## config.mk

```make
export PLATFORM = asap7
export DESIGN_NAME = mips_multicycle_ctrl_flat
export DESIGN_NICKNAME = d
export VERILOG_FILES = /design/src/rtl/mips_ctrl_pkg.sv /design/src/rtl/mips_multicycle_ctrl_if.sv /design/src/rtl/mc_alu_dec.sv /design/src/rtl/mips_multicycle_ctrl.sv /design/src/flat_wrapper.sv
export SDC_FILE = /design/constraint.sdc
export NUM_CORES = 1
export LEC_CHECK = 0
export ABC_AREA = 1
export BUFFER_PORTS_ARGS = -buffer_cell BUFx2_ASAP7_75t_R
export CORE_UTILIZATION = 30
export CORNER = TC
export CTS_CLUSTER_SIZE = 14
export DETAILED_ROUTE_END_ITERATION = 16
export SLEW_MARGIN = 40
export SYNTH_ARGS = -nofsm -noshare
export SYNTH_HDL_FRONTEND = slang
export SYNTH_SLANG_ARGS = --single-unit
export TNS_END_PERCENT = 5
```

## constraint.sdc

```tcl
# times in ps, capacitances in fF
create_clock -name Clk -period 690 [get_ports Clk]
set_input_delay 0 -clock Clk [delete_from_list [all_inputs] [get_ports Clk]]
set_output_delay 0 -clock Clk [all_outputs]
set_load 3 [all_outputs]
```

## src/rtl/mips_ctrl_pkg.sv

```systemverilog
// -----------------------------------------------------------------------------
// mips_ctrl_pkg
// Shared definitions for the multi-cycle MIPS controller:
//   - 4-bit FSM state encoding
//   - opcode / Funct constants for the supported instruction subset
//   - ALUCtr codes, ALUSrcB and PCSrc select encodings
//   - the bundled control-word struct driven by the FSM
// -----------------------------------------------------------------------------
package mips_ctrl_pkg;

    typedef enum logic [3:0] {
        ST_IDLE     = 4'd0,
        ST_FETCH    = 4'd1,
        ST_DECODE   = 4'd2,
        ST_MEMADR   = 4'd3,
        ST_MEMRD    = 4'd4,
        ST_MEMWB    = 4'd5,
        ST_MEMWR    = 4'd6,
        ST_EXEC     = 4'd7,
        ST_RTYPE_WB = 4'd8,
        ST_ADDI_EX  = 4'd9,
        ST_ADDI_WB  = 4'd10,
        ST_BRANCH   = 4'd11,
        ST_JUMP     = 4'd12,
        ST_HALT     = 4'd13
    } state_e;

    // Opcodes (IR[31:26])
    localparam logic [5:0] OP_RTYPE = 6'b000000;
    localparam logic [5:0] OP_LW    = 6'b100011;
    localparam logic [5:0] OP_SW    = 6'b101011;
    localparam logic [5:0] OP_BEQ   = 6'b000100;
    localparam logic [5:0] OP_J     = 6'b000010;
    localparam logic [5:0] OP_ADDI  = 6'b001000;

    // R-type Funct field (IR[5:0])
    localparam logic [5:0] FN_ADD = 6'b100000;
    localparam logic [5:0] FN_SUB = 6'b100010;
    localparam logic [5:0] FN_AND = 6'b100100;
    localparam logic [5:0] FN_OR  = 6'b100101;
    localparam logic [5:0] FN_SLT = 6'b101010;

    // ALU operation codes
    localparam logic [3:0] ALU_AND = 4'b0000;
    localparam logic [3:0] ALU_OR  = 4'b0001;
    localparam logic [3:0] ALU_ADD = 4'b0010;
    localparam logic [3:0] ALU_SUB = 4'b0110;
    localparam logic [3:0] ALU_SLT = 4'b0111;

    // ALU B-operand select
    localparam logic [1:0] SRCB_REG     = 2'b00;
    localparam logic [1:0] SRCB_FOUR    = 2'b01;
    localparam logic [1:0] SRCB_IMM     = 2'b10;
    localparam logic [1:0] SRCB_IMM_SH2 = 2'b11;

    // PC source select
    localparam logic [1:0] PCSRC_ALU    = 2'b00;
    localparam logic [1:0] PCSRC_ALUOUT = 2'b01;
    localparam logic [1:0] PCSRC_JUMP   = 2'b10;

    // Per-state datapath control word
    typedef struct packed {
        logic       pc_wr;
        logic       pc_wr_cond;
        logic       i_or_d;
        logic       mem_rd;
        logic       mem_wr;
        logic       ir_wr;
        logic       reg_dst;
        logic       mem2reg;
        logic       reg_wr;
        logic       alu_src_a;
        logic [1:0] alu_src_b;
        logic [3:0] alu_ctr;
        logic [1:0] pc_src;
        logic       instr_done;
        logic       illegal_op;
    } ctrl_t;

    // States that hold a memory access open and therefore count wait cycles
    function automatic logic is_wait_state(input state_e s);
        return (s == ST_FETCH) || (s == ST_MEMRD) || (s == ST_MEMWR);
    endfunction

endpackage

```

## src/rtl/mips_multicycle_ctrl_if.sv

```systemverilog
// -----------------------------------------------------------------------------
// mips_multicycle_ctrl_if
// Signal bundle between the multi-cycle controller and its datapath.
//   master : the controller (drives control/enable outputs, reads status)
//   slave  : the datapath   (drives Opcode/Funct/Zero/MemReady, reads controls)
// -----------------------------------------------------------------------------
interface mips_multicycle_ctrl_if;

    // Datapath status towards the controller
    logic [5:0] Opcode;
    logic [5:0] Funct;
    logic       Zero;
    logic       MemReady;

    // Controls towards the datapath
    logic       PCWr;
    logic       PCWrCond;
    logic       IorD;
    logic       MemRd;
    logic       MemWr;
    logic       IRWr;
    logic       RegDst;
    logic       Mem2Reg;
    logic       RegWr;
    logic       ALUSrcA;
    logic [1:0] ALUSrcB;
    logic [3:0] ALUCtr;
    logic [1:0] PCSrc;
    logic       InstrDone;
    logic       IllegalOp;
    logic       Fault;

    modport master (
        input  Opcode, Funct, Zero, MemReady,
        output PCWr, PCWrCond, IorD, MemRd, MemWr, IRWr, RegDst, Mem2Reg,
               RegWr, ALUSrcA, ALUSrcB, ALUCtr, PCSrc, InstrDone, IllegalOp,
               Fault
    );

    modport slave (
        output Opcode, Funct, Zero, MemReady,
        input  PCWr, PCWrCond, IorD, MemRd, MemWr, IRWr, RegDst, Mem2Reg,
               RegWr, ALUSrcA, ALUSrcB, ALUCtr, PCSrc, InstrDone, IllegalOp,
               Fault
    );

endinterface

```

## src/rtl/mc_alu_dec.sv

```systemverilog
// -----------------------------------------------------------------------------
// mc_alu_dec
// Combinational R-type Funct decoder.
//   funct_i   : IR[5:0]
//   alu_ctr_o : ALU operation for the Funct value (ADD when unsupported)
//   valid_o   : 1 when Funct is one of add/sub/and/or/slt
// -----------------------------------------------------------------------------
module mc_alu_dec
    import mips_ctrl_pkg::*;
(
    input  logic [5:0] funct_i,
    output logic [3:0] alu_ctr_o,
    output logic       valid_o
);

    // Funct to ALU operation lookup
    always_comb begin
        alu_ctr_o = ALU_ADD;
        valid_o   = 1'b0;
        case (funct_i)
            FN_ADD: begin alu_ctr_o = ALU_ADD; valid_o = 1'b1; end
            FN_SUB: begin alu_ctr_o = ALU_SUB; valid_o = 1'b1; end
            FN_AND: begin alu_ctr_o = ALU_AND; valid_o = 1'b1; end
            FN_OR:  begin alu_ctr_o = ALU_OR;  valid_o = 1'b1; end
            FN_SLT: begin alu_ctr_o = ALU_SLT; valid_o = 1'b1; end
            default: begin
                alu_ctr_o = ALU_ADD;
                valid_o   = 1'b0;
            end
        endcase
    end

endmodule

```

## src/rtl/mips_multicycle_ctrl.sv

```systemverilog
// -----------------------------------------------------------------------------
// mips_multicycle_ctrl
// Control FSM for a shared-memory multi-cycle MIPS datapath.
//   Clk   : rising-edge clock
//   Reset : asynchronous, active-high; forces IDLE, clears wait counter/Fault
//   bus   : master side of mips_multicycle_ctrl_if
//           in : Opcode, Funct, Zero, MemReady
//           out: PCWr, PCWrCond, IorD, MemRd, MemWr, IRWr, RegDst, Mem2Reg,
//                RegWr, ALUSrcA, ALUSrcB, ALUCtr, PCSrc, InstrDone,
//                IllegalOp, Fault
// Controls are decoded from the current state; FETCH qualifies PCWr/IRWr
// with MemReady and MEMWR retires only once memory accepts the write.
// A memory state that waits TIMEOUT cycles and still sees no MemReady
// parks the FSM in HALT with a sticky Fault until Reset.
// -----------------------------------------------------------------------------
module mips_multicycle_ctrl
    import mips_ctrl_pkg::*;
#(
    parameter int unsigned TIMEOUT = 255,
    parameter int unsigned CNT_W   = 16
) (
    input  logic                  Clk,
    input  logic                  Reset,
    mips_multicycle_ctrl_if.master bus
);

    localparam logic [CNT_W-1:0] TIMEOUT_C = CNT_W'(TIMEOUT);

    state_e             state_q;
    state_e             state_d;
    logic [CNT_W-1:0]   cnt_q;
    logic [CNT_W-1:0]   cnt_d;
    logic               fault_q;
    logic               fault_d;
    ctrl_t              ctl_s;
    logic [3:0]         fn_alu_s;
    logic               fn_valid_s;
    logic               timeout_s;

    mc_alu_dec u_alu_dec (
        .funct_i   (bus.Funct),
        .alu_ctr_o (fn_alu_s),
        .valid_o   (fn_valid_s)
    );

    // A stalled access has used its whole budget when the counter hits TIMEOUT
    assign timeout_s = (cnt_q == TIMEOUT_C);

    // State register, wait counter and sticky fault
    always_ff @(posedge Clk or posedge Reset) begin
        if (Reset) begin
            state_q <= ST_IDLE;
            cnt_q   <= '0;
            fault_q <= 1'b0;
        end else begin
            state_q <= state_d;
            cnt_q   <= cnt_d;
            fault_q <= fault_d;
        end
    end

    // Next-state and per-state control decode
    always_comb begin
        state_d = state_q;
        ctl_s   = '0;
        case (state_q)
            ST_IDLE: begin
                state_d = ST_FETCH;
            end
            ST_FETCH: begin
                ctl_s.mem_rd    = 1'b1;
                ctl_s.i_or_d    = 1'b0;
                ctl_s.alu_src_a = 1'b0;
                ctl_s.alu_src_b = SRCB_FOUR;
                ctl_s.alu_ctr   = ALU_ADD;
                ctl_s.pc_src    = PCSRC_ALU;
                if (bus.MemReady) begin
                    ctl_s.ir_wr = 1'b1;
                    ctl_s.pc_wr = 1'b1;
                    state_d     = ST_DECODE;
                end else if (timeout_s) begin
                    state_d = ST_HALT;
                end else begin
                    state_d = ST_FETCH;
                end
            end
            ST_DECODE: begin
                // ALUOut captures PC+4 + (signext<<2) as the beq target
                ctl_s.alu_src_a = 1'b0;
                ctl_s.alu_src_b = SRCB_IMM_SH2;
                ctl_s.alu_ctr   = ALU_ADD;
                case (bus.Opcode)
                    OP_LW, OP_SW: state_d = ST_MEMADR;
                    OP_ADDI:      state_d = ST_ADDI_EX;
                    OP_BEQ:       state_d = ST_BRANCH;
                    OP_J:         state_d = ST_JUMP;
                    OP_RTYPE: begin
                        if (fn_valid_s) begin
                            state_d = ST_EXEC;
                        end else begin
                            ctl_s.illegal_op = 1'b1;
                            state_d          = ST_FETCH;
                        end
                    end
                    default: begin
                        ctl_s.illegal_op = 1'b1;
                        state_d          = ST_FETCH;
                    end
                endcase
            end
            ST_MEMADR: begin
                ctl_s.alu_src_a = 1'b1;
                ctl_s.alu_src_b = SRCB_IMM;
                ctl_s.alu_ctr   = ALU_ADD;
                if (bus.Opcode == OP_SW) begin
                    state_d = ST_MEMWR;
                end else begin
                    state_d = ST_MEMRD;
                end
            end
            ST_MEMRD: begin
                ctl_s.mem_rd = 1'b1;
                ctl_s.i_or_d = 1'b1;
                if (bus.MemReady) begin
                    state_d = ST_MEMWB;
                end else if (timeout_s) begin
                    state_d = ST_HALT;
                end else begin
                    state_d = ST_MEMRD;
                end
            end
            ST_MEMWB: begin
                ctl_s.reg_wr     = 1'b1;
                ctl_s.reg_dst    = 1'b0;
                ctl_s.mem2reg    = 1'b1;
                ctl_s.instr_done = 1'b1;
                state_d          = ST_FETCH;
            end
            ST_MEMWR: begin
                ctl_s.mem_wr = 1'b1;
                ctl_s.i_or_d = 1'b1;
                if (bus.MemReady) begin
                    ctl_s.instr_done = 1'b1;
                    state_d          = ST_FETCH;
                end else if (timeout_s) begin
                    state_d = ST_HALT;
                end else begin
                    state_d = ST_MEMWR;
                end
            end
            ST_EXEC: begin
                ctl_s.alu_src_a = 1'b1;
                ctl_s.alu_src_b = SRCB_REG;
                ctl_s.alu_ctr   = fn_alu_s;
                state_d         = ST_RTYPE_WB;
            end
            ST_RTYPE_WB: begin
                ctl_s.reg_wr     = 1'b1;
                ctl_s.reg_dst    = 1'b1;
                ctl_s.mem2reg    = 1'b0;
                ctl_s.instr_done = 1'b1;
                state_d          = ST_FETCH;
            end
            ST_ADDI_EX: begin
                ctl_s.alu_src_a = 1'b1;
                ctl_s.alu_src_b = SRCB_IMM;
                ctl_s.alu_ctr   = ALU_ADD;
                state_d         = ST_ADDI_WB;
            end
            ST_ADDI_WB: begin
                ctl_s.reg_wr     = 1'b1;
                ctl_s.reg_dst    = 1'b0;
                ctl_s.mem2reg    = 1'b0;
                ctl_s.instr_done = 1'b1;
                state_d          = ST_FETCH;
            end
            ST_BRANCH: begin
                // The datapath qualifies PCWrCond with Zero
                ctl_s.alu_src_a  = 1'b1;
                ctl_s.alu_src_b  = SRCB_REG;
                ctl_s.alu_ctr    = ALU_SUB;
                ctl_s.pc_wr_cond = 1'b1;
                ctl_s.pc_src     = PCSRC_ALUOUT;
                ctl_s.instr_done = 1'b1;
                state_d          = ST_FETCH;
            end
            ST_JUMP: begin
                ctl_s.pc_wr      = 1'b1;
                ctl_s.pc_src     = PCSRC_JUMP;
                ctl_s.instr_done = 1'b1;
                state_d          = ST_FETCH;
            end
            ST_HALT: begin
                state_d = ST_HALT;
            end
            default: begin
                state_d = ST_IDLE;
            end
        endcase
    end

    // Wait counter: counts only while a memory state keeps stalling, else clears
    always_comb begin
        if (is_wait_state(state_q) && !bus.MemReady && (state_d == state_q)) begin
            cnt_d = cnt_q + CNT_W'(1);
        end else begin
            cnt_d = '0;
        end
    end

    // Fault latches on entry to HALT and holds until Reset
    always_comb begin
        if (state_d == ST_HALT) begin
            fault_d = 1'b1;
        end else begin
            fault_d = fault_q;
        end
    end

    assign bus.PCWr      = ctl_s.pc_wr;
    assign bus.PCWrCond  = ctl_s.pc_wr_cond;
    assign bus.IorD      = ctl_s.i_or_d;
    assign bus.MemRd     = ctl_s.mem_rd;
    assign bus.MemWr     = ctl_s.mem_wr;
    assign bus.IRWr      = ctl_s.ir_wr;
    assign bus.RegDst    = ctl_s.reg_dst;
    assign bus.Mem2Reg   = ctl_s.mem2reg;
    assign bus.RegWr     = ctl_s.reg_wr;
    assign bus.ALUSrcA   = ctl_s.alu_src_a;
    assign bus.ALUSrcB   = ctl_s.alu_src_b;
    assign bus.ALUCtr    = ctl_s.alu_ctr;
    assign bus.PCSrc     = ctl_s.pc_src;
    assign bus.InstrDone = ctl_s.instr_done;
    assign bus.IllegalOp = ctl_s.illegal_op;
    assign bus.Fault     = fault_q;

endmodule

```

## src/flat_wrapper.sv

```systemverilog
// flat-port wrapper written by rule: the top's interface ports become plain ports
module mips_multicycle_ctrl_flat import mips_ctrl_pkg::*;
#(
    parameter int unsigned TIMEOUT = 255,
    parameter int unsigned CNT_W   = 16
)
  (Clk, Reset, bus_Opcode, bus_Funct, bus_Zero, bus_MemReady, bus_PCWr, bus_PCWrCond, bus_IorD, bus_MemRd, bus_MemWr, bus_IRWr, bus_RegDst, bus_Mem2Reg, bus_RegWr, bus_ALUSrcA, bus_ALUSrcB, bus_ALUCtr, bus_PCSrc, bus_InstrDone, bus_IllegalOp, bus_Fault);
  mips_multicycle_ctrl_if bus_i ();
  input  logic Clk;
  input  logic Reset;
  input wire logic [$bits(bus_i.Opcode)-1:0] bus_Opcode;
  input wire logic [$bits(bus_i.Funct)-1:0] bus_Funct;
  input wire logic [$bits(bus_i.Zero)-1:0] bus_Zero;
  input wire logic [$bits(bus_i.MemReady)-1:0] bus_MemReady;
  output wire logic [$bits(bus_i.PCWr)-1:0] bus_PCWr;
  output wire logic [$bits(bus_i.PCWrCond)-1:0] bus_PCWrCond;
  output wire logic [$bits(bus_i.IorD)-1:0] bus_IorD;
  output wire logic [$bits(bus_i.MemRd)-1:0] bus_MemRd;
  output wire logic [$bits(bus_i.MemWr)-1:0] bus_MemWr;
  output wire logic [$bits(bus_i.IRWr)-1:0] bus_IRWr;
  output wire logic [$bits(bus_i.RegDst)-1:0] bus_RegDst;
  output wire logic [$bits(bus_i.Mem2Reg)-1:0] bus_Mem2Reg;
  output wire logic [$bits(bus_i.RegWr)-1:0] bus_RegWr;
  output wire logic [$bits(bus_i.ALUSrcA)-1:0] bus_ALUSrcA;
  output wire logic [$bits(bus_i.ALUSrcB)-1:0] bus_ALUSrcB;
  output wire logic [$bits(bus_i.ALUCtr)-1:0] bus_ALUCtr;
  output wire logic [$bits(bus_i.PCSrc)-1:0] bus_PCSrc;
  output wire logic [$bits(bus_i.InstrDone)-1:0] bus_InstrDone;
  output wire logic [$bits(bus_i.IllegalOp)-1:0] bus_IllegalOp;
  output wire logic [$bits(bus_i.Fault)-1:0] bus_Fault;
  assign bus_i.Opcode = bus_Opcode;
  assign bus_i.Funct = bus_Funct;
  assign bus_i.Zero = bus_Zero;
  assign bus_i.MemReady = bus_MemReady;
  assign bus_PCWr = bus_i.PCWr;
  assign bus_PCWrCond = bus_i.PCWrCond;
  assign bus_IorD = bus_i.IorD;
  assign bus_MemRd = bus_i.MemRd;
  assign bus_MemWr = bus_i.MemWr;
  assign bus_IRWr = bus_i.IRWr;
  assign bus_RegDst = bus_i.RegDst;
  assign bus_Mem2Reg = bus_i.Mem2Reg;
  assign bus_RegWr = bus_i.RegWr;
  assign bus_ALUSrcA = bus_i.ALUSrcA;
  assign bus_ALUSrcB = bus_i.ALUSrcB;
  assign bus_ALUCtr = bus_i.ALUCtr;
  assign bus_PCSrc = bus_i.PCSrc;
  assign bus_InstrDone = bus_i.InstrDone;
  assign bus_IllegalOp = bus_i.IllegalOp;
  assign bus_Fault = bus_i.Fault;
  mips_multicycle_ctrl #(.TIMEOUT(TIMEOUT), .CNT_W(CNT_W)) u_core (.Clk(Clk), .Reset(Reset), .bus(bus_i));
endmodule
```

### After elaboration in Yosys (flattened, before gate mapping)

Index checks and enable logic that the tools add are counted.

* flip-flop bits (word level): 21
* bits of input ports: 16
* output and inout bits: 21
* logic and storage cells: 72

* add/subtract/negate cells: 1
* eq/ne operators: 26
* multiplexer cells: 27
* reductions and logical operators: 15

Operator list (number)
* == test 6 bit (second input constant): 7
* case mux 4 bit (9 select lines): 1
* case mux 7 bit (5 select lines): 1
* == test 4 bit (second input constant): 7
* two-way mux 4 bit: 6
* case mux 4 bit (5 select lines): 1
* adder 16 x 1 -> 16 bit (second input constant): 1
* == test 16 x 8 -> 1 bit (second input constant): 1
* == test 4 x 3 -> 1 bit (second input constant): 4
* two-way mux 16 bit: 1
* OR reduction 5 bit: 3
* case mux 3 bit (4 select lines): 1
* two-way mux 1 bit: 9
* case mux 3 bit (3 select lines): 1
* == test 4 x 2 -> 1 bit (second input constant): 2
* OR reduction 2 bit: 4
* == test 6 x 2 -> 1 bit (second input constant): 1
* == test 6 x 3 -> 1 bit (second input constant): 1
* == test 6 x 4 -> 1 bit (second input constant): 1
* zero test 6 bit: 1
* case mux 1 bit (2 select lines): 3
* OR reduction 6 bit: 1
* == test 4 x 1 -> 1 bit (second input constant): 1
* == test 4 bit: 1
* other kinds (7): 9

### Logic depth before layout (Yosys ltp)

Gate-level depths: netlist (run 1).

* depth in word-level cells: 9
* mapped depth: 9
* gate-level depth less buffers: 9

### Cells and area by module

A second synthesis (run 1) with hierarchy kept.

* cell total of the unflattened synthesis: 233
* area total of the unflattened synthesis: 29.379 sq um

By module, submodules not included
* mips_multicycle_ctrl: instances 1, cells each 211, area an instance 26.973 sq um, sequential area each 7.961 sq um
* mc_alu_dec: instances 1, cells each 22, area an instance 2.406 sq um, sequential area each 0.000 sq um

### Worst setup path after synthesis (run 1)

No wires, ideal clock.

* kind: flip-flop to flip-flop
* from: reg u_core.state_q[2]
* to: reg u_core.cnt_q[5]
* setup time: 22.4 ps
* data arrival time: 267.8 ps
* required time: 667.6 ps
* slack: 399.8 ps
* cell stages (with the launch flop): 9
* path buffers: 1
* period minus slack after synthesis: 290.2 ps
* cells stage by stage: DFFASRHQNx1 > NAND2x2 > INVx2 > NAND2x2 > AOI21x1 > AOI21x1 > NAND3x2 > BUFx12f > NOR3x2

* word-level cells in the longest chain between the ends: 6
* elaborated cells on any way between the ends: 22
* those cells by class: 14 x eq/ne; 2 x mux; 6 x reduce/logical

Ends and longest elaborated chain
* start: declaration: line mips_multicycle_ctrl.sv:29 `state_e state_q;`
* start signal: assignment: line mips_multicycle_ctrl.sv:56 `state_q <= state_d;`
* == test 4 x 3 -> 1 bit, or another cell as far along: line mips_multicycle_ctrl.sv:66 `case (state_q)`
* OR reduction 6 bit (no source line) or logical OR 1 bit (tied branches)
* case mux 4 bit (9 select lines) or logical OR 1 bit (tied branches): line mips_multicycle_ctrl.sv:66, mips_ctrl_pkg.sv:82
* == test 4 bit or logical AND 1 bit (tied branches): line mips_multicycle_ctrl.sv:204 `if (is_wait_state(state_q) && !bus.MemReady && (state_d == state_q)) begin`
* logical AND 1 bit (*): line mips_multicycle_ctrl.sv:204
* two-way mux 16 bit (*): line mips_multicycle_ctrl.sv:204
* net u_core.cnt_d[5]: line mips_multicycle_ctrl.sv:32 `logic [CNT_W-1:0] cnt_d;`
* end signal: assignment: line mips_multicycle_ctrl.sv:57 `cnt_q <= cnt_d;`
* end: declaration: line mips_multicycle_ctrl.sv:31 `logic [CNT_W-1:0] cnt_q;`

Mark *: on every way through the listed nets, which the timed path passes. The rest lies on a longest branch.
A chain may end at the register's enable or synchronous reset.

### Worst setup path after layout (run 1)

* from: reg u_core.state_q[1]
* to: reg u_core.cnt_q[7]

Same word-level chain as after synthesis.

==> key figures, run 1 <==
GRT
  • Total routing usage reported by global routing: 4.40%
  • Largest net degree at the start of global routing: 22
  • Number of global-route vias before repair: approximately 1,700
  • GR Overflow Total: 0
  • First-pass GRT wire length: around 740 um

Timing
  • Tcrit/Tclk final: approximately 50%
  • Max Slew Vio Count: 0
  • Final hold violation count: 0
  • F_max: around 2900 MHz
  • RSZ-0062 raised after global routing: false
  • Clock Skew: about 4.3 ps
  • Hold Worst Slack: 3.19 ps
  • Setup TNS: 0 ps
  • Final setup fails: 0
  • Fin worst setup slack: between 300 and 400 ps
  • Tightest Pin Transition: 145 ps
  • Minimum clock period: approximately 340 ps
  • Slew margin rel.: a little over half

Setup path
  • Setup crit end kind: register
  • Setup crit start kind: register
  • Data arrival, critical path: slightly below 400 ps
  • Critical path type: reg -> reg
  • R2R depth: 7
  • Slowest stage cell on the critical path: DFFASRHQNx1
  • Crit path largest cell delay: between 90 and 100 ps
  • Worst reg2reg endpoint: u_core.cnt_q[7]$_DFF_PP0_
  • FF-to-FF Start: u_core.state_q[1]$_DFF_PP0_
  • Top Family by Delay on Critical Path: simple AND/OR/NAND/NOR gates
  • Critical-path cell list: INVx4, NOR2x2, NAND2x2, AOI21x1, AOI21x1, NAND3x2, NOR2x1
  • Worst setup path endpoint: u_core.cnt_q[7]$_DFF_PP0_
  • Worst Path Buf+Inv: 1
  • CP most frequent cell: AOI21x1
  • WP data required: roughly 730 ps
  • Critical path startpoint: u_core.state_q[1]$_DFF_PP0_
  • FF-to-FF setup slack: 346 ps
  • Highest fanout seen on the critical path: 15
  • CP Depth: 7

Power and ir drop
  • Combinational share of power: about two thirds
  • Worst vdd ir: roughly 1.3 mV
  • Switching part of the total: between 50% and 60%
  • Power per standard cell area: 4910 nW/um2
  • Clock group share of total power: 10.8%
  • Leakage: approximately 0.022 uW
  • Psw: about 84 uW
  • Int Power: between 70 and 80 uW
  • Seq pwr share: about a quarter

Synthesis
  • Top post-synthesis cells by area: DFFASRHQNx1, NOR2x1, NAND2x1
  • Post-synthesis compound-gate area fraction: 14.1%
  • Post-synthesis cell type count: 36
  • Share of the synthesized area in the top cell type: 30.7%
  • Ys flop type: DFFASRHQNx1
  • Syn Inst Count: between 150 and 200
  • Post-synthesis sequential element count: 21
  • FFs w/ async S/R, synth: between 90% and 100%
  • Syn avg cell area: roughly 0.13 um2
  • Adder-Cell Fraction of Synth Area: 0%
  • Post-synthesis xor/xnor area fraction: between 7 and 8%
  • Yosys warns: 1
  • Largest family of logic cells by synthesized area: simple AND/OR/NAND/NOR gates
  • Sequential area share after synthesis: between 30% and 40%
  • Post-Syn Area: about 26 um2
  • Simple-gate share of the synthesized area: between 40% and 50%
  • Yosys top cell by area: DFFASRHQNx1

Layout
  • Multi-input gate area: roughly 16 um2
  • Diodes inserted: 0
  • # fillers: 449
  • Reg area: around 8 um2
  • Post-route cell area: around 32 um2
  • Share of layout cells above drive strength 1: roughly 37%
  • Area grow syn2layout: 22.4%
  • Nets@finish: 273

Place
  • Gpl congestion: between 0.5 and 0.6
  • Placed cell areas: a little over 30 um2
  • IO Port Bufs: 34
  • Post-place setup slack: 351 ps
  • Final HPWL DP: 355 um

Routing
  • # DRC: 0
  • DR WL/cell: around 1.3 um
  • DRT M2 WL: about 180 um
  • Vias: 1,733
  • Vias per cell: ~5.3
  • DR WL M4: approximately 39 um
  • M3 wire length: between 150 and 200 um
  • Post-DRT Antenna Nets: 0
  • Pre-Repair DR Iteration Count: 2
  • Initial DRC Count: 31
  • Routed wire length: approximately 430 um

Clock network
  • Clock buffer depth: 2
  • Num Clock Sinks: 21
  • CTS root buf: BUFx2
  • Cts bufs inserted: 3
  • CTS H-tree depth: 1
  • CTS tree: done
  • Clk Latency, worst-skew pair: between 40 and 50 ps
  • Resize count post-CTS: 0
  • Reg clk slew, reported paths: ~36 ps

Floorplanning
  • Die H: roughly 11 um
  • Die area: around 130 um2
  • Starting density of the core: between 30% and 40%
  • FP Rows: 34
  • Num ports: 37
  • Core Box Area: ~85 um2
  • DIE WIDTH: 11.3 um

Job
  • Max-cap viol count: 0

Run status
  • Status: complete, no violations

Min path
  • Hold/Removal Path Class: in -> async
-- flip-flops by register name, indices dropped and copies added, names as in the netlist --
signal	cells
u_core.cnt_q	16
u_core.state_q	4
u_core.bus.Fault	1
-- stage by stage --
stage	std cells	total power [uW]	utilization [%]
floorplan	214	122	-
global placement	311	139	36.1
detailed placement	311	138	36.1
CTS	320	156	36.9
global route	324	163	37.4
finish	324	156	37.4
-- worst register-to-register path, stage by stage (launching register included) --
cell and delay [ps]:
DFFASRHQNx1 97, INVx4 22, NOR2x2 25, NAND2x2 20, AOI21x1 34, AOI21x1 31
NAND3x2 74, NOR2x1 34
-- how the worst min path moves through the flow --
stage                      start                      endpoint  slack [ps]  cells past startpoint
finish                     Reset     u_core.cnt_q[3]$_DFF_PP0_           3                      5
global route               Reset     u_core.cnt_q[3]$_DFF_PP0_           3                      5
CTS                 bus_Funct[3]   u_core.state_q[1]$_DFF_PP0_          11                      5
detailed placement  bus_MemReady   u_core.state_q[0]$_DFF_PP0_          43                      3
global placement    bus_MemReady   u_core.state_q[0]$_DFF_PP0_          42                      3
floorplan                  Reset  u_core.bus.Fault$_DFFE_PP0P_          21                      1
-- layout by cell type, fill, tap and decap left out, types with 2 or more instances in the layout --
cell type,n
BUFx2,45
NOR2x1,33
NAND2x1,21
DFFASRHQNx1,21
TIEHIx1,21
INVx1,20
NOR2x2,12
AND2x2,9
AO21x1,8
OAI21x1,7
XNOR2x2,7
NAND2x2,5
AOI21x1,5
XOR2x2,5
NOR3x1,4
AO22x1,3
AND4x1,3
AND3x1,3
OR3x1,3
INVx2,2
OR2x2,2
AOI211x1,2
AO32x1,2
-- cells in the mapped netlist (3+ instances only) --
| master | number |
|---|---|
| AND2x2 | 9 |
| AO21x1 | 8 |
| OAI21x1 | 7 |
| OR3x1 | 3 |
| INVx1 | 20 |
| XNOR2x2 | 7 |
| BUFx2 | 3 |
| AND3x1 | 3 |
| AOI21x1 | 5 |
| NOR3x1 | 4 |
| NAND2x1 | 21 |
| AND4x1 | 3 |
| NAND2x2 | 5 |
| NOR2x2 | 12 |
| AO22x1 | 3 |
| DFFASRHQNx1 | 21 |
| NOR2x1 | 33 |
| XOR2x2 | 5 |
-- power by group through the flow --
stage | clock network (uW) | logic [uW] | registers [uW]
final | 16.9 | 101 | 37.8
after global placement | 0 | 99.9 | 38.7
after global routing | 18.3 | 106 | 38.2
after floorplan | 0 | 87.0 | 35.0
after detailed placement | 0 | 100 | 38.4
after CTS | 17.3 | 101 | 37.8
-- layout make-up --
cell class / instances / share of cell area [%]
Clock buffer: 4 / 0.920
Tap cell: 68 / 6.26
Sequential cell: 21 / 25.1
Inverter: 23 / 3.40
Tie cell: 22 / 3.04
Multi-Input combinational cell: 143 / 51.0
Timing Repair Buffer: 43 / 10.3
-- routing by layer --
layer	part of all wire [%]	track usage, %
M7	0	0
M6	0	0
M5	2.1	0.905
M4	9.0	2.16
M3	46	8.13
M2	42	10.3
-- what timing repair did --
action                                 in CTS  in global routing
hold buffers                                5                  2
endpoints found under the hold margin      23                  9
setup buffers                               0                  0
-- cell families (layout without fill, tap and decap cells) --
group                     Yosys count  in the layout
other                               2             22
buffers and inverters              28             70
AOI/OAI and AO/OA                  31             31
xor gates and xnor gates           12             12
and+or+nand+nor                   100            100
DFF                                21             21
Note: power is estimated with default switching activity, not from simulation.
==> run 2: changes to the inputs <==
- ABC_AREA: 1 -> 0
- clock period: 690 -> 330 ps (I/O delays scaled with it)
==> run 2 against run 1 <==
Against the previous run:
- worst hold slack worse by 0.93 ps
- combinational power up 120%
- area after synthesis down 15%
- clock skew down 0.38 ps
- synthesized cell count down 9.8%
- sequential power up 91%
- first-iteration DRC count up 9.7%
- global-route usage up 0.18 points
- flip-flop and latch count unchanged
==> key figures, run 2 <==
Timing
  • Clock Skew: between 3 and 4 ps
  • F_max: between 3000 and 4000 MHz
  • Minimum clock period: 303 ps
  • Setup TNS: 0 ps
  • Max Slew Vio Count: 0
  • Slew margin rel.: roughly 75%
  • Final setup fails: 0
  • RSZ-0062 raised after global routing: false
  • Tightest Pin Transition: roughly 79 ps
  • Hold Worst Slack: about 2.3 ps
  • Final hold violation count: 0
  • Tcrit/Tclk final: approximately nine tenths

Setup path
  • WP data required: ~360 ps
  • Setup crit start kind: register
  • FF-to-FF setup slack: between 20 and 30 ps
  • Highest fanout seen on the critical path: 6
  • Setup crit end kind: register
  • Worst reg2reg endpoint: u_core.cnt_q[15]$_DFF_PP0_
  • FF-to-FF Start: u_core.cnt_q[2]$_DFF_PP0_
  • R2R depth: 6
  • Data arrival, critical path: around 340 ps
  • Critical path type: reg -> reg

Layout
  • Layout Cells excl Fill: 300
  • Commonest non-fill, non-tap cell in the layout: BUFx2
  • Max FFs per register: 16
  • Nets@finish: between 200 and 300
  • Largest register by flop count: u_core.cnt_q
  • Share of layout cells above drive strength 1: 42.0%
  • Area grow syn2layout: 27.2%
  • Commonest cells after routing, fill and taps aside: BUFx2, DFFASRHQNx1, TIEHIx1
  • Diodes inserted: 0

Clock network
  • Num Clock Sinks: 21
  • CTS H-tree depth: 1
  • Cts bufs inserted: 3
  • Clock buffer depth: 2
  • Clk Latency, worst-skew pair: around 46 ps
  • CTS tree: done
  • Reg clk slew, reported paths: between 30 and 40 ps
  • Resize count post-CTS: 0
  • CTS root buf: BUFx2

GRT
  • GR Overflow Total: 0
  • First-pass GRT wire length: ~680 um
  • Total routing usage reported by global routing: 4.58%
  • Largest net degree at the start of global routing: 22
  • Number of global-route vias before repair: 1,617

Job
  • Max-cap viol count: 0

Routing
  • Initial DRC Count: 34
  • # DRC: 0
  • DR WL M4: 24 um
  • Routed wire length: around 420 um
  • DRT M2 WL: 171 um
  • Post-DRT Antenna Nets: 0
  • Pre-Repair DR Iteration Count: 3
  • M3 wire length: between 150 and 200 um
  • Vias per cell: roughly 5.8
  • DR top layer: M5
  • DR WL/cell: 1.40 um
  • Vias: between 1,500 and 2,000

Floorplanning
  • DIE WIDTH: between 10 and 15 um
  • Core Box Area: 71.4 um2
  • Die H: about 11 um
  • Starting density of the core: between 30 and 40%
  • Die area: 112 um2
  • FP Rows: 31
  • Num ports: 37

Synthesis
  • Share of the synthesized area in the top cell type: 36.1%
  • Most frequent cell after synthesis: DFFASRHQNx1
  • Top post-synthesis cells by area: DFFASRHQNx1, AND3x1, AND2x2
  • Post-Syn Area: approximately 22 um2
  • Yosys warns: 1
  • Post-synthesis cell type count: 29
  • FFs w/ async S/R, synth: between 90% and 100%
  • Ys flop type: DFFASRHQNx1
  • Yosys top cell by area: DFFASRHQNx1
  • Post-synth top cells: DFFASRHQNx1, AND3x1, AND2x2, INVx1, AO21x1
  • Syn avg cell area: 0.126 um2
  • Sequential area share after synthesis: between 30% and 40%
  • Syn Inst Count: about 180
  • Post-synthesis sequential element count: 21

Power and ir drop
  • Seq pwr share: between 20% and 30%
  • Leakage: between 0.02 and 0.025 uW
  • Psw: 149 uW
  • Clock group share of total power: 10.4%
  • Power per standard cell area: 11,700 nW/um2
  • Worst vdd ir: approximately 2.6 mV
  • Int Power: about 180 uW
  • Combinational share of power: 67.6%
  • Switching part of the total: between 40% and 50%

Min path
  • Hold Path Depth: 3
  • Hold/Removal Path Class: in -> reg
  • Hold Path Sink: u_core.state_q[0]$_DFF_PP0_
  • Hold wc startpoint: bus_MemReady

Run status
  • Status: complete, no violations

Place
  • Placed Cells: between 200 and 300
  • Final HPWL DP: between 300 and 400 um
  • IO Port Bufs: 34
  • Gpl congestion: roughly 0.56
[run 2: critical path: stages, from the launching register on]
cell	delay, ps
DFFASRHQNx1	74
OR4x2	61
OR3x1	36
OR3x1	38
OR2x2	29
XOR2x2	33
AND2x2	19
[run 2: repair_timing]
| item | 4_1_cts | 5_1_grt |
|---|---|---|
| hold buffers | 1 | 2 |
| setup buffers | 0 | 0 |
| hold endpoints to repair | 21 | 6 |
[run 2: worst max-delay path by stage]
stage,start,to,slack [ps],cells past startpoint
2_1_floorplan,u_core.cnt_q[0]$_DFF_PP0_,u_core.cnt_q[15]$_DFF_PP0_,24,6
3_3_place_gp,u_core.cnt_q[2]$_DFF_PP0_,u_core.cnt_q[15]$_DFF_PP0_,33,6
3_5_place_dp,u_core.cnt_q[2]$_DFF_PP0_,u_core.cnt_q[15]$_DFF_PP0_,33,6
4_1_cts,u_core.cnt_q[2]$_DFF_PP0_,u_core.cnt_q[15]$_DFF_PP0_,28,6
5_1_grt,u_core.cnt_q[2]$_DFF_PP0_,u_core.cnt_q[15]$_DFF_PP0_,21,6
6_report,u_core.cnt_q[2]$_DFF_PP0_,u_core.cnt_q[15]$_DFF_PP0_,27,6
[run 2: cells by family (layout without fill, tap and decap cells)]
group | after synthesis | after routing | share of synthesized area (%)
DFF | 21 | 21 | 36.1
buffers and inverters | 26 | 69 | 6.88
and+or+nand+nor | 81 | 81 | 33.2
other | 2 | 22 | 0.397
xor gates and xnor gates | 6 | 6 | 4.37
AOI/OAI and AO/OA | 39 | 39 | 19.1
[run 2: per-layer routing]
layer  global-route usage (%)  vias to the layer above
M2                       10.5                      942
M3                       8.69                       68
M1                          -                      707
M4                       1.06                       27
M7                          0                        -
M5                       2.13                        0
M6                          0                        0
[run 2: layout make-up]
class | count | area, um2
fill | 408 | 43.4
multi-input combinational | 126 | 12.5
sequential | 21 | 7.96
timing repair buffer | 48 | 3.78
tap | 62 | 1.81
tie | 22 | 0.962
inverter | 17 | 0.758
clock buffer | 4 | 0.292
[run 2: power by group through the flow]
stage | clock network (uW) | logic, uW | registers (uW)
6_report | 34.3 | 222 | 72.3
4_1_cts | 34.9 | 222 | 72.4
3_3_place_gp | 0 | 222 | 74.2
5_1_grt | 36.5 | 232 | 72.9
2_1_floorplan | 0 | 171 | 72.7
3_5_place_dp | 0 | 221 | 74.3
[run 2: metrics by stage]
stage	area [um2]	util, %	total power [uW]	setup slack (ps)
after floorplan	22.9	-	243	23.6
after global placement	27.2	38.1	296	33.2
after detailed placement	27.2	38.1	296	32.6
after CTS	27.6	38.6	330	28.5
after global routing	28.0	39.2	341	20.6
final	28.0	39.2	329	27.5
==> run 3: changes to the inputs <==
- CORE_MARGIN: unset -> 0.75
- RECOVER_POWER: unset -> 25
- SLEW_MARGIN: 40 -> unset
==> run 3 against run 2 <==
Against the previous run:
- clock skew up 0.69 ps
- combinational power about the same
- setup slack lost 6.6 ps
- critical endpoint unchanged
- power up 3.3%
- maximum frequency down 2.1%
==> key figures, run 3 (synthesis gave the netlist of run 2 again) <==
Setup path
  • Data arrival, critical path: 342 ps
  • Critical path type: reg -> reg
  • Highest fanout seen on the critical path: 6
  • Setup crit end kind: register
  • WP data required: between 300 and 400 ps
  • Setup crit start kind: register

Layout
  • Commonest non-fill, non-tap cell in the layout: BUFx2
  • Max FFs per register: 16
  • Diodes inserted: 0
  • Share of layout cells above drive strength 1: 41.5%
  • Nets@finish: roughly 250
  • Area grow syn2layout: 26.5%
  • Largest register by flop count: u_core.cnt_q
  • Post-route cell area: between 20 and 30 um2
  • Commonest cells after routing, fill and taps aside: BUFx2, DFFASRHQNx1, TIEHIx1

Clock network
  • Clock buffer depth: 2
  • Reg clk slew, reported paths: about 38 ps
  • Cts bufs inserted: 3
  • CTS root buf: BUFx2
  • Clk Latency, worst-skew pair: approximately 48 ps
  • CTS tree: done
  • Resize count post-CTS: 0
  • Num Clock Sinks: 21
  • CTS H-tree depth: 1

Floorplanning
  • Starting density of the core: 30.8%
  • Core Box Area: a little over 70 um2
  • DIE WIDTH: ~10 um
  • FP Rows: 31
  • Die area: 101 um2
  • Die H: just over 10 um
  • Num ports: 37

Routing
  • Initial DRC Count: 56
  • DR WL M4: around 26 um
  • # DRC: 0
  • Post-DRT Antenna Nets: 0
  • DRT M2 WL: 167 um
  • DR WL/cell: 1.42 um
  • Pre-Repair DR Iteration Count: 4
  • Vias: roughly 1,800
  • Routed wire length: about 420 um
  • M3 wire length: 200 um
  • Vias per cell: 6.03

Timing
  • Minimum clock period: 309 ps
  • Setup TNS: 0 ps
  • Tightest Pin Transition: between 150 and 200 ps
  • Slew margin rel.: a little under half
  • Final hold violation count: 0
  • Max Slew Vio Count: 0
  • Hold Worst Slack: between 6 and 7 ps
  • RSZ-0062 raised after global routing: false
  • F_max: 3230 MHz
  • Tcrit/Tclk final: a little over nine tenths
  • Final setup fails: 0
  • Clock Skew: 4.61 ps
  • Fin worst setup slack: roughly 21 ps

GRT
  • Number of global-route vias before repair: roughly 1,700
  • Total routing usage reported by global routing: 5.25%
  • Largest net degree at the start of global routing: 22
  • GR Overflow Total: 0
  • First-pass GRT wire length: around 720 um

Place
  • Post-place setup slack: 29.8 ps
  • IO Port Bufs: 34
  • Placed cell areas: 27.2 um2
  • Gpl congestion: around 0.56
  • Final HPWL DP: approximately 330 um

Job
  • Max-cap viol count: 0

Power and ir drop
  • Pwr Total: 340 uW
  • Power per standard cell area: approximately 12,000 nW/um2
  • Leakage: about 0.022 uW
  • Worst vdd ir: around 3.6 mV

Min path
  • Hold/Removal Path Class: in -> async

Run status
  • Status: complete, no violations
==> run 3: timing repair <==
item / CTS / global route
hold buffers: 3 / 0
endpoints found under the hold margin: 23 / 0
setup endpoints to repair: 0 / 0
setup buffers: 0 / 0
==> run 3: final timing paths <==
| check | start | cells after the start | slack [ps] | to |
|---|---|---|---|---|
| setup / recovery | u_core.cnt_q[2]$_DFF_PP0_ | 6 | 21 | u_core.cnt_q[15]$_DFF_PP0_ |
| hold / removal | Reset | 3 | 6 | u_core.cnt_q[3]$_DFF_PP0_ |
| setup reg to reg | u_core.cnt_q[2]$_DFF_PP0_ | 6 | 21 | u_core.cnt_q[15]$_DFF_PP0_ |
| hold reg to reg | u_core.bus.Fault$_DFFE_PP0P_ | 2 | 61 | u_core.bus.Fault$_DFFE_PP0P_ |
| max in group asynchronous | Reset | 3 | 291 | u_core.cnt_q[10]$_DFF_PP0_ |
| min in group Clk | bus_MemReady | 4 | 16 | u_core.state_q[0]$_DFF_PP0_ |
==> run 3: routing by layer <==
layer  GRT usage, %  share of wire, %  up-vias
M3             10.4                47       67
M2             11.8                39      999
M1                -                 -      703
M4             1.62               6.1       29
M6                0                 0        0
M7                0                 0        -
M5             1.82               6.6        0
==> run 3: power by group <==
part / leakage (uW) / switching, uW / internal (uW)
Combinational: 0.0187 / 118 / 104
Clock: 0.000512 / 23.6 / 22.1
Sequential: 0.00306 / 9.04 / 62.6
Total: 0.0223 / 151 / 188
==> run 3: worst max-delay path, cell delays in order (launching register included) <==
cell and delay, ps:
DFFASRHQNx1 76, OR4x2 60, OR3x1 36, OR3x1 39, OR2x2 30, XOR2x2 33
AND2x2 19
==> run 3: through the flow <==
step           std cells  util, %
5_1_grt              298     39.0
2_1_floorplan        195        -
4_1_cts              298     39.0
3_3_place_gp         291     38.1
3_5_place_dp         291     38.1
6_report             298     39.0
==> run 3: area by class of cell <==
type / count / area (um2)
inverters: 17 / 0.758
fillers: 408 / 43.6
tie cells: 22 / 0.962
clock buffers: 4 / 0.423
repair buffers: 46 / 3.48
well taps: 62 / 1.81
multi-input cells: 126 / 12.5
flip-flops and latches: 21 / 7.96
